===== src/rtl/td4_core_ctrl.sv =====
// TD4 instruction sequencer / datapath controller: FETCH->EXEC FSM driving one shared 4-bit adder.
// Optional single-step gating of FETCH is enabled by defining TD4_STEP_EN.

module adder4 (
    input  logic [3:0] x,
    input  logic [3:0] y,
    output logic [3:0] s,
    output logic       co
);
    assign {co, s} = {1'b0, x} + {1'b0, y};
endmodule

module td4_core_ctrl (
    input  logic       clk,
    input  logic       rst_n,
    output logic [3:0] rom_addr,
    input  logic [7:0] rom_data,
    input  logic [3:0] in_port,
    output logic [3:0] out_port,
    output logic       carry,
    output logic       exec
`ifdef TD4_STEP_EN
    ,
    input  logic       step
`endif
);

    typedef enum logic {S_FETCH, S_EXEC} state_t;
    typedef enum logic [1:0] {X_ZERO, X_A, X_B, X_IN} xsel_t;

    typedef struct packed {
        xsel_t x_sel;
        logic  wr_a;
        logic  wr_b;
        logic  wr_out;
        logic  jmp;
        logic  jnc;
    } ctrl_t;

    state_t     state_q, state_d;
    logic [7:0] ir;
    logic [3:0] reg_a, reg_b, reg_out, pc;
    logic       c_flag;
    logic       ir_load;
    logic       advance;
    ctrl_t      ctrl;
    logic [3:0] alu_x, alu_s;
    logic       alu_co;
    logic       jump_taken;
    logic [3:0] pc_next;

`ifdef TD4_STEP_EN
    assign advance = step;
`else
    assign advance = 1'b1;
`endif

    // ---------------- FSM ----------------
    always_ff @(posedge clk or negedge rst_n) begin
        if (!rst_n) state_q <= S_FETCH;
        else        state_q <= state_d;
    end

    always_comb begin
        state_d = state_q;
        ir_load = 1'b0;
        case (state_q)
            S_FETCH: begin
                if (advance) begin
                    ir_load = 1'b1;
                    state_d = S_EXEC;
                end
            end
            S_EXEC:  state_d = S_FETCH;
            default: state_d = S_FETCH;
        endcase
    end

    // ---------------- decode ----------------
    // Unlisted opcodes fall through as NOPs with X=0, which also clears C.
    always_comb begin
        ctrl = '{x_sel: X_ZERO, wr_a: 1'b0, wr_b: 1'b0, wr_out: 1'b0, jmp: 1'b0, jnc: 1'b0};
        case (ir[7:4])
            4'b0000: begin ctrl.x_sel = X_A;    ctrl.wr_a   = 1'b1; end
            4'b0101: begin ctrl.x_sel = X_B;    ctrl.wr_b   = 1'b1; end
            4'b0011: begin ctrl.x_sel = X_ZERO; ctrl.wr_a   = 1'b1; end
            4'b0111: begin ctrl.x_sel = X_ZERO; ctrl.wr_b   = 1'b1; end
            4'b0001: begin ctrl.x_sel = X_B;    ctrl.wr_a   = 1'b1; end
            4'b0100: begin ctrl.x_sel = X_A;    ctrl.wr_b   = 1'b1; end
            4'b0010: begin ctrl.x_sel = X_IN;   ctrl.wr_a   = 1'b1; end
            4'b0110: begin ctrl.x_sel = X_IN;   ctrl.wr_b   = 1'b1; end
            4'b1001: begin ctrl.x_sel = X_B;    ctrl.wr_out = 1'b1; end
            4'b1011: begin ctrl.x_sel = X_ZERO; ctrl.wr_out = 1'b1; end
            4'b1111: ctrl.jmp = 1'b1;
            4'b1110: ctrl.jnc = 1'b1;
            default: ;
        endcase
    end

    // ---------------- ALU ----------------
    always_comb begin
        alu_x = 4'd0;
        case (ctrl.x_sel)
            X_A:     alu_x = reg_a;
            X_B:     alu_x = reg_b;
            X_IN:    alu_x = in_port;
            default: alu_x = 4'd0;
        endcase
    end

    adder4 u_alu (
        .x  (alu_x),
        .y  (ir[3:0]),
        .s  (alu_s),
        .co (alu_co)
    );

    // JNC looks at C as it stood before this EXEC edge.
    assign jump_taken = ctrl.jmp | (ctrl.jnc & ~c_flag);
    assign pc_next    = jump_taken ? ir[3:0] : pc + 4'd1;

    // ---------------- architectural state ----------------
    always_ff @(posedge clk or negedge rst_n) begin
        if (!rst_n) begin
            ir      <= 8'd0;
            reg_a   <= 4'd0;
            reg_b   <= 4'd0;
            reg_out <= 4'd0;
            pc      <= 4'd0;
            c_flag  <= 1'b0;
        end else begin
            if (ir_load) ir <= rom_data;
            if (state_q == S_EXEC) begin
                c_flag <= alu_co;
                pc     <= pc_next;
                if (ctrl.wr_a)   reg_a   <= alu_s;
                if (ctrl.wr_b)   reg_b   <= alu_s;
                if (ctrl.wr_out) reg_out <= alu_s;
            end
        end
    end

    assign rom_addr = pc;
    assign out_port = reg_out;
    assign carry    = c_flag;
    assign exec     = (state_q == S_EXEC);

endmodule


===== config.mk =====
export PLATFORM = asap7
export DESIGN_NAME = td4_core_ctrl
export DESIGN_NICKNAME = d
export VERILOG_FILES = /design/src/rtl/td4_core_ctrl.sv
export SDC_FILE = /design/constraint.sdc
export NUM_CORES = 1
export LEC_CHECK = 0
export CAP_MARGIN = 20
export CORE_UTILIZATION = 30
export CORNER = BC
export DETAILED_ROUTE_END_ITERATION = 8
export DONT_BUFFER_PORTS = 1
export HOLD_SLACK_MARGIN = 12.0
export PLACE_DENSITY_LB_ADDON = 0.05
export SLEW_MARGIN = 30
export SYNTH_ARGS = -nofsm -noshare
export SYNTH_HDL_FRONTEND = slang
export SYNTH_HIERARCHICAL = 1
export SYNTH_MINIMUM_KEEP_SIZE = 0
export SYNTH_SLANG_ARGS = --single-unit

===== constraint.sdc =====
# times in ps, capacitances in fF
create_clock -name clk -period 300 [get_ports clk]
set_clock_uncertainty 10 [all_clocks]
set_input_delay 30 -clock clk [delete_from_list [all_inputs] [get_ports clk]]
set_output_delay 30 -clock clk [all_outputs]
set_load 3 [all_outputs]

; ---- Word-level counts from Yosys, hierarchy flattened
; Index checks and enable logic that the tools add are counted.
[word_totals]
out_inout_bits = 10
regBits = 26
[op_classes]
mux = 9
eq_ne = 14
reduce_logical = 10
n_bitwise = 4
add_sub_neg = 2
[op_table]
columns = op, n
row1 = "== test 4 x 3 -> 1 bit, second input constant", 4
row2 = "== test 4 bit, second input constant", 4
row3 = one-hot mux 4 bit (3 select lines), 1
row4 = "== test 4 x 2 -> 1 bit, second input constant", 2
row5 = OR reduction 4 bit, 2
row6 = one-hot mux 2 bit (3 select lines), 1
row7 = AND reduction 2 bit, 3
row8 = OR reduction 2 bit, 3
row9 = adder 4 x 4 -> 5 bit, 1
row10 = two-way mux 1 bit, 5
row11 = "adder 4 x 1 -> 4 bit, second input constant", 1
row12 = "== test 2 bit, second input constant", 2
row13 = "== test 4 x 1 -> 1 bit, second input constant", 1
row14 = zero test 4 bit, 1
row15 = two-way mux 4 bit, 1
row16 = OR reduction 3 bit, 1
row17 = "== test 2 x 1 -> 1 bit, second input constant", 1
row18 = NOT 1 bit, 2
row19 = one-hot mux 1 bit (2 select lines), 1
row20 = bitwise AND 1 bit, 1
row21 = OR 1 bit, 1

; ---- Depth between registers and ports, before layout
; Gate-level depths: netlist of the first run.
[logic_depth]
word_depth = 6
ltp_mapped = 10

; ---- Hierarchy
; Netlist of the first run, hierarchy kept.
[modules_own_cells]
columns = module, area_per_inst_um2, cells_each, instances, seq_area_each_um2
row1 = td4_core_ctrl, 18.910, 133, 1, 9.856
row2 = adder4, 2.143, 16, 1, 0.000

; ---- Worst setup path before layout of the first run
; OpenSTA, ideal clock, no wires.
[synth_path]
path_type = register to register
from = reg ir[5]
to = reg c_flag (netlist: carry)
arrival_ps = 213.6
period_less_slack_ps = 238.3
setup_slack_ps = 61.7
path_stages_with_launch = 10
n_path_buf = 0
setup_ps = 14.8
path_cell_list = DFFASRHQNx1 -> INVx1 -> OR3x1 -> OAI22x1 -> AND2x2 -> FAx1 -> INVx1 -> AO21x1 -> MAJx2 -> AO21x1
[synth_between]
elab_chain_len = 6
elab_cells_between_ends = 16
cone_classes = add/sub (1) / eq/ne (9) / mux (2) / reduce/logical (4)
[synth_lines]
columns = element, line
row1 = "start, declared", 41  ; logic [7:0] ir;
row2 = "start signal, assigned", 132  ; if (ir_load) ir <= rom_data;
row3 = "== test 4 bit, or another cell as far along", 83  ; case (ir[7:4])
row4 = OR reduction 3 bit (no line) or OR reduction 2 bit (tied branches), --
row5 = one-hot mux 2 bit (3 select lines) (*), 83
row6 = == test 2 bit or == test 2 x 1 -> 1 bit (tied branches), 103  ; case (ctrl.x_sel)
row7 = one-hot mux 4 bit (3 select lines) (*), 103
row8 = via alu_x[0], 47  ; logic [3:0] alu_x, alu_s;
row9 = adder 4 x 4 -> 5 bit (*), 10  ; assign {co, s} = {1'b0, x} + {1'b0, y};
row10 = via alu_co, 48  ; logic alu_co;
row11 = "end signal, assigned", 134  ; c_flag <= alu_co;
row12 = "end, declared", 43  ; logic c_flag;
; The timed path passes the listed nets; every way through them passes the cells marked *.
; A chain may end at the register's enable or synchronous reset.

; ---- Worst setup path after layout of the first run
[layout_path]
from = reg ir[5]
to = reg reg_out[2] (netlist: out_port[2])
[layout_between]
elab_chain_len = 6
elab_cells_between_ends = 20
cone_classes = add/sub (1) / eq/ne (10) / mux (3) / reduce/logical (6)
[layout_lines]
columns = element, line
row1 = "== test 4 bit, or another cell as far along", 83
row2 = OR reduction 3 bit (no line) or OR reduction 2 bit (tied branches), --
row3 = one-hot mux 2 bit (3 select lines) (*), 83
row4 = == test 2 bit or == test 2 x 1 -> 1 bit (tied branches), 103
row5 = one-hot mux 4 bit (3 select lines) (*), 103
row6 = via alu_x[1], 47
row7 = adder 4 x 4 -> 5 bit (*), 10
row8 = via alu_s[2], 47
row9 = "end signal, assigned", 138  ; if (ctrl.wr_out) reg_out <= alu_s;
row10 = "end, declared", 42  ; logic [3:0] reg_a, reg_b, reg_out, pc;
; Marked as above.

==> results of run 1 <==
==> worst paths after layout <==
kind	cells past startpoint	slack (ps)	endpoint	from
min in group asynchronous	3	14	ir[2]	rst_n
max in group asynchronous	3	245	out_port[3]	rst_n
hold / removal	4	14	ir[1]	rom_data[1]
setup reg to reg	8	43	out_port[2]	ir[5]
setup / recovery	8	43	out_port[2]	ir[5]
hold reg to reg	2	40	out_port[1]	out_port[1]
==> where the power goes <==
group / internal (uW) / leakage (uW) / switching [uW]
clock: 28.8 / 0.000283 / 41.1
combinational: 64.4 / 0.00866 / 64.9
sequential: 143 / 0.00306 / 22.5
==> critical path: stages (launching register included) <==
cell and delay, ps:
DFFASRHQNx1 55, INVx1 26, OR3x1 29, NOR2x1 11, AO221x1 33, FAx1 22
INVx1 13, XNOR2x2 25, OA21x2 17
==> final cells by class <==
cell class                      instances  area share
Multi-Input combinational cell         96      0.3733
Tie cell                               26     0.04353
Tap cell                               60     0.06696
Sequential cell                        26      0.3772
Inverter                               20     0.03404
Timing Repair Buffer                   32     0.08984
Clock buffer                            4     0.01507
==> metrics by stage <==
| stage | hold WS (ps) | power, uW | worst slack (ps) | instance area (sq um) | util |
|---|---|---|---|---|---|
| 6_report | 13.98 | 364.2 | 43.25 | 26.13 | 0.3879 |
| 5_1_grt | 12.22 | 379.5 | 35.40 | 26.13 | 0.3879 |
| 4_1_cts | 12.56 | 365.9 | 43.38 | 25.69 | 0.3814 |
| 3_5_place_dp | 3.742 | 287.4 | 48.07 | 23.47 | 0.3485 |
| 3_3_place_gp | 3.820 | 286.5 | 52.25 | 23.47 | 0.3485 |
| 2_1_floorplan | 3.097 | 277.4 | 61.66 | 22.15 | - |
==> per-layer routing <==
metal  up-vias  GRT usage
M2         841     0.1261
M5           0    0.01431
M7           -          0
M6           0          0
M1         567          -
M3          59    0.09792
M4          15    0.01673
==> cell families after synthesis <==
kind of cell	share of synthesized area
adders and majority gates	0.01593
and+or+nand+nor	0.2050
AOI/OAI and AO/OA	0.2036
other	0.002078
xor gates and xnor gates	0.03878
buffers and inverters	0.06648
DFF	0.4681
==> what timing repair did <==
item                                    CTS  global route
hold buffers                             25             6
gates resized for setup                   0             0
setup buffers                             0             0
endpoints found under the setup margin    0             0
endpoints found under the hold margin    34             6
==> cell usage in the layout (no fill, tap or decap), drive strengths merged <==
master     count
OR3            7
OR2            1
BUF           36
OAI22          2
NOR2          18
AO221          3
XOR2           1
NAND2          8
OR4            2
DFFASRHQN     26
AO31           2
INV           20
MAJ            1
TIEHI         26
AND2           9
AOI21          1
OA21           7
FA             1
OA211          2
AND3           4
XNOR2          4
AO21          23
==> registers in the layout, indices dropped and copies added, names as in the netlist <==
| name | count |
|---|---|
| rom_addr | 4 |
| carry | 1 |
| reg_a | 4 |
| ir | 8 |
| exec | 1 |
| out_port | 4 |
| reg_b | 4 |
==> metrics.md, run 1 <==
| Metric | Value |
|---|---|
| Run status | `finished, final reports clean` |
| TritonCTS clock tree | `built` |
| CP max FO | `6` |
| Vias | `1482` |
| Row cnt | `30` |
| Top cells by area, synth | `DFFASRHQNx1 47%, AO21x1 9.1%, NOR2x1 7.5%` |
| Fin cells | `264` |
| Grt ovf | `0` |
| GRT Resource Usage Total | `0.05217` |
| PD cells | `13940 nW/um^2` |
| Count of final hold-check violations | `0` |
| Cts bufs inserted | `3` |
| Most frequent cell after synthesis | `DFFASRHQNx1` |
| CTS clk-pin slew, worst paths | `35 ps` |
| Type of the most critical hold path | `in2reg` |
| Max Used Layer | `M5` |
| CP Class | `reg2reg` |
| Routed M2 length | `188 microns` |
| Netlist Area Pre-Place | `21.05 sq um` |
| Top-area cell type share of the netlist area | `0.4681` |
| Final GP Congestion | `0.4990` |
| Slew @ Worst Pin | `90.15 ps` |
| Cell leakage power | `0.01201 uW` |
| # nets final | `220` |
| Footprint of the multi-input gates | `9.754 sq um` |
| Prevailing post-synth register cell | `DFFASRHQNx1` |
| Synthesis-to-layout area growth | `24.10%` |
| DR pass1 iterations | `4` |
| Mapped Cells | `149` |
| Largest area contributor in the synthesized netlist | `DFFASRHQNx1` |
| Max Cap Viol | `0` |
| Worst slew margin | `0.7183` |
| Global-route wire length before repair | `721 microns` |
| Die width | `10.38 microns` |
| Die Y | `10.38 microns` |
| Post-route ant nets | `0` |
| M3 WL | `203 microns` |
| Setup crit start kind | `flip-flop` |
| Crit end category | `flip-flop` |
| Setup TNS | `0 ps` |
| Routed WL per cell | `1.648 microns` |
| CTS Sinks | `26` |
| I/O pin cnt | `24` |
| Synth Area per Inst | `0.1413 sq um` |
| Root buffer selected by CTS | `BUFx2` |
| H-tree level count | `1` |
| Worst endpoint required time | `315 ps` |
| PortBufs | `0` |
| FILL cells | `358` |
| Netlist cell types | `26` |
| Peak supply drop | `2993 uV` |
| # diodes | `0` |
| DRC viols | `0` |
| Initial Util | `0.3126` |
| Drt via density | `5.614` |
| Yosys warning total | `33` |
| Area of the core | `67.36 sq um` |
| Crit path arrival time | `272 ps` |
| FF+latch count, synth | `26` |
| Placed Cells | `229` |
| Clk buf depth | `2` |
| Final slew viol count | `0` |
| Share of cells above drive strength 1 | `0.3137` |
| Die area | `107.7 sq um` |
| Initial drt markers | `57` |
| Fmax | `3895 MHz` |
| Vias in the first global route | `1456` |
| Commonest cells in the netlist | `26 x DFFASRHQNx1, 22 x AO21x1, 19 x INVx1, 18 x NOR2x1, 9 x AND2x2` |
| Register Area | `9.856 sq um` |
| Period minus WS final | `256.7 ps` |
| Post-synthesis sequential area ratio | `0.4681` |
| Setup Viol. Count Final | `0` |
| Final wirelength | `435 microns` |
| Hpwl dp | `317.2 microns` |
| Wire length on M4 | `29 microns` |
| Clock Latency Late Sink | `39 ps` |
| RSZ-0062 raised after global routing | `false` |
| Final period util | `0.8558` |
| FFs w/ async S/R, synth | `1.000` |
| Largest net degree at the start of global routing | `27` |
Note: power is estimated with default switching activity, not from simulation.
==> run 2, diff against run 1 <==
Settings changed: CAP_MARGIN 20 to default, PLACE_DENSITY_LB_ADDON 0.05 to default.
==> run 2 against run 1 <==
  * Design area decreased by 1.1%
  * Die area unchanged
  * Combinational power about the same
  * Count of clock-buffer cells in the layout unchanged
  * Worst hold slack worse by 1.1 ps
  * Global-route usage fell by 0.66 points
  * Critical path depth rose by 1
  * Register-to-register slack barely moved
  * Setup slack got worse by 0.37 ps
  * Flip-flop and latch count stayed put
  * Maximum frequency is 0.14% lower
  * First-iteration DRC count fell by 37%
  * Critical path type unchanged
  * Highest routed layer unchanged
==> metrics.md, run 2 (same netlist as run 1, synthesis figures left out) <==
| Metric | Value |
|---|---|
| Worst Hold Margin | `12.93 ps (was 13.98 ps)` |
| Drt via density | `5.450 (was 5.614)` |
| Final wirelength | `382 microns (was 435 microns)` |
| Crit end category | `flip-flop (unchanged)` |
| Global-route wire length before repair | `633 microns (was 721 microns)` |
| GRT Resource Usage Total | `0.04557 (was 0.05217)` |
| Fmax | `3889 MHz (was 3895 MHz)` |
| Clock Latency Late Sink | `39 ps (about the same)` |
| Reg with most FFs | `ir (unchanged)` |
| Post-route ant nets | `0 (unchanged)` |
| CP startpoint | `ir[5] (unchanged)` |
| Final GP Congestion | `0.5028 (was 0.4990)` |
| PortBufs | `0 (unchanged)` |
| Setup TNS | `0 ps (unchanged)` |
| Vias | `1417 (was 1482)` |
| Worst endpoint required time | `315 ps (about the same)` |
| Setup crit start kind | `flip-flop (unchanged)` |
| Period minus WS final | `257.1 ps (was 256.7 ps)` |
| Grt ovf | `0 (unchanged)` |
| H-tree level count | `1 (unchanged)` |
| Die area | `107.7 sq um (unchanged)` |
| Final period util | `0.8570 (was 0.8558)` |
| Leading cell type in the layout, fill and taps excluded | `BUFx2 (unchanged)` |
| TritonCTS clock tree | `built (unchanged)` |
| Initial drt markers | `36 (was 57)` |
| Final slew viol count | `0 (unchanged)` |
| RSZ-0062 raised after global routing | `false (unchanged)` |
| Die width | `10.38 microns (unchanged)` |
| Footprint of the multi-input gates | `9.754 sq um (unchanged)` |
| Terminus of the critical flop-to-flop path | `carry (was out_port[2])` |
| Type of the most critical hold path | `in2async (was in2reg)` |
| Max reg flops | `8 (unchanged)` |
| # diodes | `0 (unchanged)` |
| Vias in the first global route | `1351 (was 1456)` |
| End of the critical path | `carry (was out_port[2])` |
| FILL cells | `366 (was 358)` |
| Crit path arrival time | `272 ps (about the same)` |
| CP max FO | `6 (unchanged)` |
| Clk buf depth | `2 (unchanged)` |
| CP Class | `reg2reg (unchanged)` |
| Worst setup margin | `42.89 ps (was 43.25 ps)` |
| Post-place setup slack | `50.34 ps (was 48.07 ps)` |
| Root buffer selected by CTS | `BUFx2 (unchanged)` |
| I/O pin cnt | `24 (unchanged)` |
| Slew @ Worst Pin | `84.75 ps (was 90.15 ps)` |
| Row cnt | `30 (unchanged)` |
| Hpwl dp | `286.7 microns (was 317.2 microns)` |
| Count of final hold-check violations | `0 (unchanged)` |
| Die Y | `10.38 microns (unchanged)` |
| Cts repair resizes | `0 (unchanged)` |
| Peak supply drop | `2887 uV (was 2993 uV)` |
| Run status | `finished, final reports clean (unchanged)` |
| Routed WL per cell | `1.469 microns (was 1.648 microns)` |
| # nets final | `216 (was 220)` |
| CTS Sinks | `26 (unchanged)` |
| PD cells | `13970 nW/um^2 (was 13940 nW/um^2)` |
| CTS clk-pin slew, worst paths | `35 ps (about the same)` |
| Worst R2R Path Depth | `9 (was 8)` |
| Max Cap Viol | `0 (unchanged)` |
| Synthesis-to-layout area growth | `22.71% (was 24.10%)` |
| DRC viols | `0 (unchanged)` |
| Setup Viol. Count Final | `0 (unchanged)` |
| Share of cells above drive strength 1 | `0.3000 (was 0.3137)` |
| Cts bufs inserted | `3 (unchanged)` |
| Worst slew margin | `0.7351 (was 0.7183)` |
| Initial Util | `0.3126 (unchanged)` |
| Most frequent cells in the layout | `30 x BUFx2, 26 x DFFASRHQNx1, 26 x TIEHIx1 (was 34 x BUFx2, 26 x DFFASRHQNx1, 26 x TIEHIx1)` |
| DR pass1 iterations | `3 (was 4)` |
| Register Area | `9.856 sq um (unchanged)` |
| Reg2reg start | `ir[5] (unchanged)` |
| Cell leakage power | `0.01184 uW (was 0.01201 uW)` |
| Largest net degree at the start of global routing | `27 (unchanged)` |
| R2r setup slk | `43 ps (about the same)` |
| Area of the core | `67.36 sq um (unchanged)` |
-- run 2: critical path: stages (launching register included) --
cell         delay (ps)
DFFASRHQNx1          55
INVx1                23
OR3x1                38
OAI22x1              24
AND2x2               22
FAx1                 12
INVx1                13
AO21x1               15
MAJx2                17
AO21x1               13
-- run 2: area by class of cell --
class | count | share of cell area
multi-input cells | 96 | 0.3775
well taps | 60 | 0.06772
clock buffers | 4 | 0.01524
tie cells | 26 | 0.04402
inverters | 20 | 0.03442
repair buffers | 28 | 0.07957
flip-flops and latches | 26 | 0.3815
-- run 2: report_power, final --
part	switching, uW	internal, uW
sequential	22.5	143
clock	39.9	28.8
combinational	63.6	63.6
-- run 2: metrics by stage --
step | utilization | std cells | total power, uW | area [sq um]
4_1_cts | 0.3814 | 258 | 362.8 | 25.69
5_1_grt | 0.3836 | 260 | 374.0 | 25.84
2_1_floorplan | - | 174 | 277.4 | 22.15
3_3_place_gp | 0.3485 | 229 | 286.1 | 23.47
6_report | 0.3836 | 260 | 360.8 | 25.84
3_5_place_dp | 0.3485 | 229 | 286.9 | 23.47
-- run 2: worst min-delay path by stage --
stage / to / slack [ps] / cells after the start
6_report: reg_a[2] / 13 / 3
5_1_grt: ir[3] / 12 / 4
4_1_cts: ir[6] / 13 / 4
3_5_place_dp: reg_a[0] / 4 / 0
3_3_place_gp: reg_a[0] / 4 / 0
2_1_floorplan: carry / 3 / 0
-- run 2: timing repair --
action                                 CTS  global route
hold buffers                            25             2
endpoints found under the hold margin   34             2
setup buffers                            0             0
setup endpoints to repair                0             0
-- run 2: routing by layer --
layer,routed length [microns],track usage,up-vias
M1,-,-,559
M2,162,0.1043,794
M3,181,0.08735,46
M4,22,0.01153,18
M5,16,0.02012,0
M6,0,0,0
M7,0,0,-
==> run 3, diff against run 2 <==
Settings changed: ABC_AREA from default to 1.
==> run 3 against run 2 <==
  * Via count up 5.2%
  * Clock power up 2%
  * Count of clock-buffer cells in the layout unchanged
  * Utilization down 0.65 points
  * Design area up 5.5%
  * Total power up 5.4%
  * Routed wire length up 5.0%
  * Cell count up 6.5%
  * Critical path type unchanged
==> metrics.md, run 3 <==
| Metric | Value |
|---|---|
| Fmax | `4008 MHz (was 3889 MHz)` |
| Global-route wire length before repair | `662 microns (was 633 microns)` |
| Largest area contributor in the synthesized netlist | `DFFASRHQNx1 (unchanged)` |
| Final wirelength | `401 microns (was 382 microns)` |
| R2r setup slk | `51 ps (was 43 ps)` |
| Worst Hold Margin | `13.44 ps (was 12.93 ps)` |
| Finished Core Util | `0.3770 (was 0.3836)` |
| Peak supply drop | `2433 uV (was 2887 uV)` |
| PD cells | `13950 nW/um^2 (was 13970 nW/um^2)` |
| Drt via density | `5.379 (was 5.450)` |
| Reg with most FFs | `ir (unchanged)` |
| # diodes | `0 (unchanged)` |
| Netlist Area Pre-Place | `22.75 sq um (was 21.05 sq um)` |
| Hpwl dp | `301.2 microns (was 286.7 microns)` |
| Max reg flops | `8 (unchanged)` |
| Prevailing post-synth register cell | `DFFASRHQNx1 (unchanged)` |
| Crit path arrival time | `266 ps (was 272 ps)` |
| CTS clk-pin slew, worst paths | `33 ps (was 35 ps)` |
| Terminus of the critical flop-to-flop path | `out_port[2] (was carry)` |
| Grt ovf | `0 (unchanged)` |
| Mapped Cells | `164 (was 149)` |
| Post-synthesis sequential area ratio | `0.4333 (was 0.4681)` |
| Die width | `10.71 microns (was 10.38 microns)` |
| I/O pin cnt | `24 (unchanged)` |
| # nets final | `231 (was 216)` |
| Overall power | `380.5 uW (was 360.8 uW)` |
| TritonCTS clock tree | `built (unchanged)` |
| Final slew viol count | `0 (unchanged)` |
| Reg2reg start | `ir[5] (unchanged)` |
| CTS Sinks | `26 (unchanged)` |
| Top-area cell type share of the netlist area | `0.4333 (was 0.4681)` |
| Top cells by area, synth | `DFFASRHQNx1 43%, NOR2x1 12%, AO21x2 5.4% (was DFFASRHQNx1 47%, AO21x1 9.1%, NOR2x1 7.5%)` |
| PortBufs | `0 (unchanged)` |
| Worst R2R Path Depth | `10 (was 9)` |
| Largest net degree at the start of global routing | `27 (unchanged)` |
| FF+latch count, synth | `26 (unchanged)` |
| Final GP Congestion | `0.5249 (was 0.5028)` |
| Root buffer selected by CTS | `BUFx2 (unchanged)` |
| H-tree level count | `1 (unchanged)` |
| Placed Cells | `245 (was 229)` |
| Worst endpoint required time | `316 ps (was 315 ps)` |
| GRT Resource Usage Total | `0.04635 (was 0.04557)` |
| Max Cap Viol | `0 (unchanged)` |
| Commonest cells in the netlist | `32 x NOR2x1, 26 x DFFASRHQNx1, 24 x INVx1, 12 x AO21x2, 11 x NAND2x1 (was 26 x DFFASRHQNx1, 22 x AO21x1, 19 x INVx1, 18 x NOR2x1, 9 x AND2x2)` |
| DR pass1 iterations | `4 (was 3)` |
| Cts bufs inserted | `3 (unchanged)` |
| CP Class | `reg2reg (unchanged)` |
| Setup Viol. Count Final | `0 (unchanged)` |
| Final period util | `0.8317 (was 0.8570)` |
| Synth Area per Inst | `0.1387 sq um (was 0.1413 sq um)` |
| Vias | `1490 (was 1417)` |
| Synthesis-to-layout area growth | `19.87% (was 22.71%)` |
| Routed WL per cell | `1.448 microns (was 1.469 microns)` |
| Post-route ant nets | `0 (unchanged)` |
| Worst slew margin | `0.6443 (was 0.7351)` |
| Initial Util | `0.3145 (was 0.3126)` |
| Fin cells | `277 (was 260)` |
| Clk buf depth | `2 (unchanged)` |
| Area of the core | `72.32 sq um (was 67.36 sq um)` |
| RSZ-0062 raised after global routing | `false (unchanged)` |
| Slew @ Worst Pin | `113.8 ps (was 84.75 ps)` |
| CP max FO | `4 (was 6)` |
| Count of final hold-check violations | `0 (unchanged)` |
| Die Y | `10.71 microns (was 10.38 microns)` |
| Type of the most critical hold path | `in2async (unchanged)` |
| Initial drt markers | `40 (was 36)` |
| Clock Latency Late Sink | `38 ps (was 39 ps)` |
| Vias in the first global route | `1425 (was 1351)` |
| Share of cells above drive strength 1 | `0.2605 (was 0.3000)` |
| Most frequent cell after synthesis | `NOR2x1 (was DFFASRHQNx1)` |
| Leading cell type in the layout, fill and taps excluded | `NOR2x1 (was BUFx2)` |
| DRC viols | `0 (unchanged)` |
| Netlist cell types | `25 (was 26)` |
| Most frequent cells in the layout | `32 x NOR2x1, 31 x BUFx2, 26 x DFFASRHQNx1, 26 x TIEHIx1, 24 x INVx1 (was 30 x BUFx2, 26 x DFFASRHQNx1, 26 x TIEHIx1)` |
| Setup crit start kind | `flip-flop (unchanged)` |
| FFs w/ async S/R, synth | `1.000 (unchanged)` |
| Period minus WS final | `249.5 ps (was 257.1 ps)` |
| Run status | `finished, final reports clean (unchanged)` |
| Yosys warning total | `33 (unchanged)` |
| Cell leakage power | `0.01258 uW (was 0.01184 uW)` |
| Crit end category | `flip-flop (unchanged)` |
| Setup Fix Bufs, Post-CTS | `0 (unchanged)` |
| Row cnt | `31 (was 30)` |
| Setup TNS | `0 ps (unchanged)` |
| Die area | `114.6 sq um (was 107.7 sq um)` |
-- run 3: changes by cell type after synthesis, moves of 4 or more --
cell / before / now
AND2x2: 9 / 1
AO21x1: 22 / 9
AO21x2: 1 / 12
AOI21x1: 1 / 10
AOI22x1: 0 / 4
BUFx2: 5 / 0
BUFx6f: 1 / 5
INVx1: 19 / 24
NOR2x1: 18 / 32
OA21x2: 7 / 0
OAI21x1: 0 / 7
OR3x1: 7 / 1
-- run 3: final cells by class --
| type | count | area, sq um |
|---|---|---|
| clock buffer | 4 | 0.3937 |
| fill | 373 | 45.05 |
| inverter | 27 | 1.268 |
| multi-input combinational | 103 | 10.67 |
| sequential | 26 | 9.856 |
| tap | 62 | 1.808 |
| tie | 26 | 1.137 |
| timing repair buffer | 29 | 2.129 |
-- run 3: metal layers --
layer | share of wire | wire length, microns | track usage
M4 | 0.052 | 21 | 0.01334
M2 | 0.42 | 169 | 0.1051
M3 | 0.47 | 189 | 0.08928
M5 | 0.050 | 20 | 0.01875
M6 | 0 | 0 | 0
M7 | 0 | 0 | 0
-- run 3: critical path, cell delays in order (launching register included) --
cell and delay (ps):
DFFASRHQNx1 58, INVx1 21, AND3x1 34, AOI22x1 12, OAI21x1 11, NAND2x1 11
INVx1 11, FAx1 14, INVx1 17, XOR2x1 21, AO21x2 17
-- run 3: worst max-delay path by stage --
stage               slack, ps     endpoint  startpoint  cells after the start
detailed placement         54  out_port[2]       ir[7]                      9
floorplan                  68  out_port[2]       ir[5]                     10
global route               43     reg_b[2]       ir[5]                     10
CTS                        50  out_port[2]       ir[7]                      9
finish                     51  out_port[2]       ir[5]                     10
global placement           56  out_port[2]       ir[5]                     10
-- run 3: stage by stage --
step                cell area (sq um)  setup slack [ps]
finish                          27.26             50.50
global route                    27.26             42.64
CTS                             27.26             50.27
floorplan                       23.84             67.78
detailed placement              24.83             53.60
global placement                24.83             55.54
-- run 3: report_power, final --
group	internal [uW]	total (uW)	switching (uW)
clock	28.8	69.7	40.9
sequential	144	169	24.9
combinational	61.6	142	80.4
total	234	380	146
-- run 3: what timing repair did --
action / CTS / global route
setup endpoints to repair: 0 / 0
hold endpoints to repair: 35 / 0
hold buffers: 28 / 0
gates resized for setup: 0 / 0
-- run 3: kinds of logic after synthesis --
logic type      after synthesis  share of synthesized area
simple gates                 55                     0.2224
compound gates               42                     0.2013
buf+inv                      34                    0.09551
flops                        26                     0.4333
xor+xnor                      5                    0.03654
fa+ha+maj                     1                   0.008974
other cells                   1                   0.001923
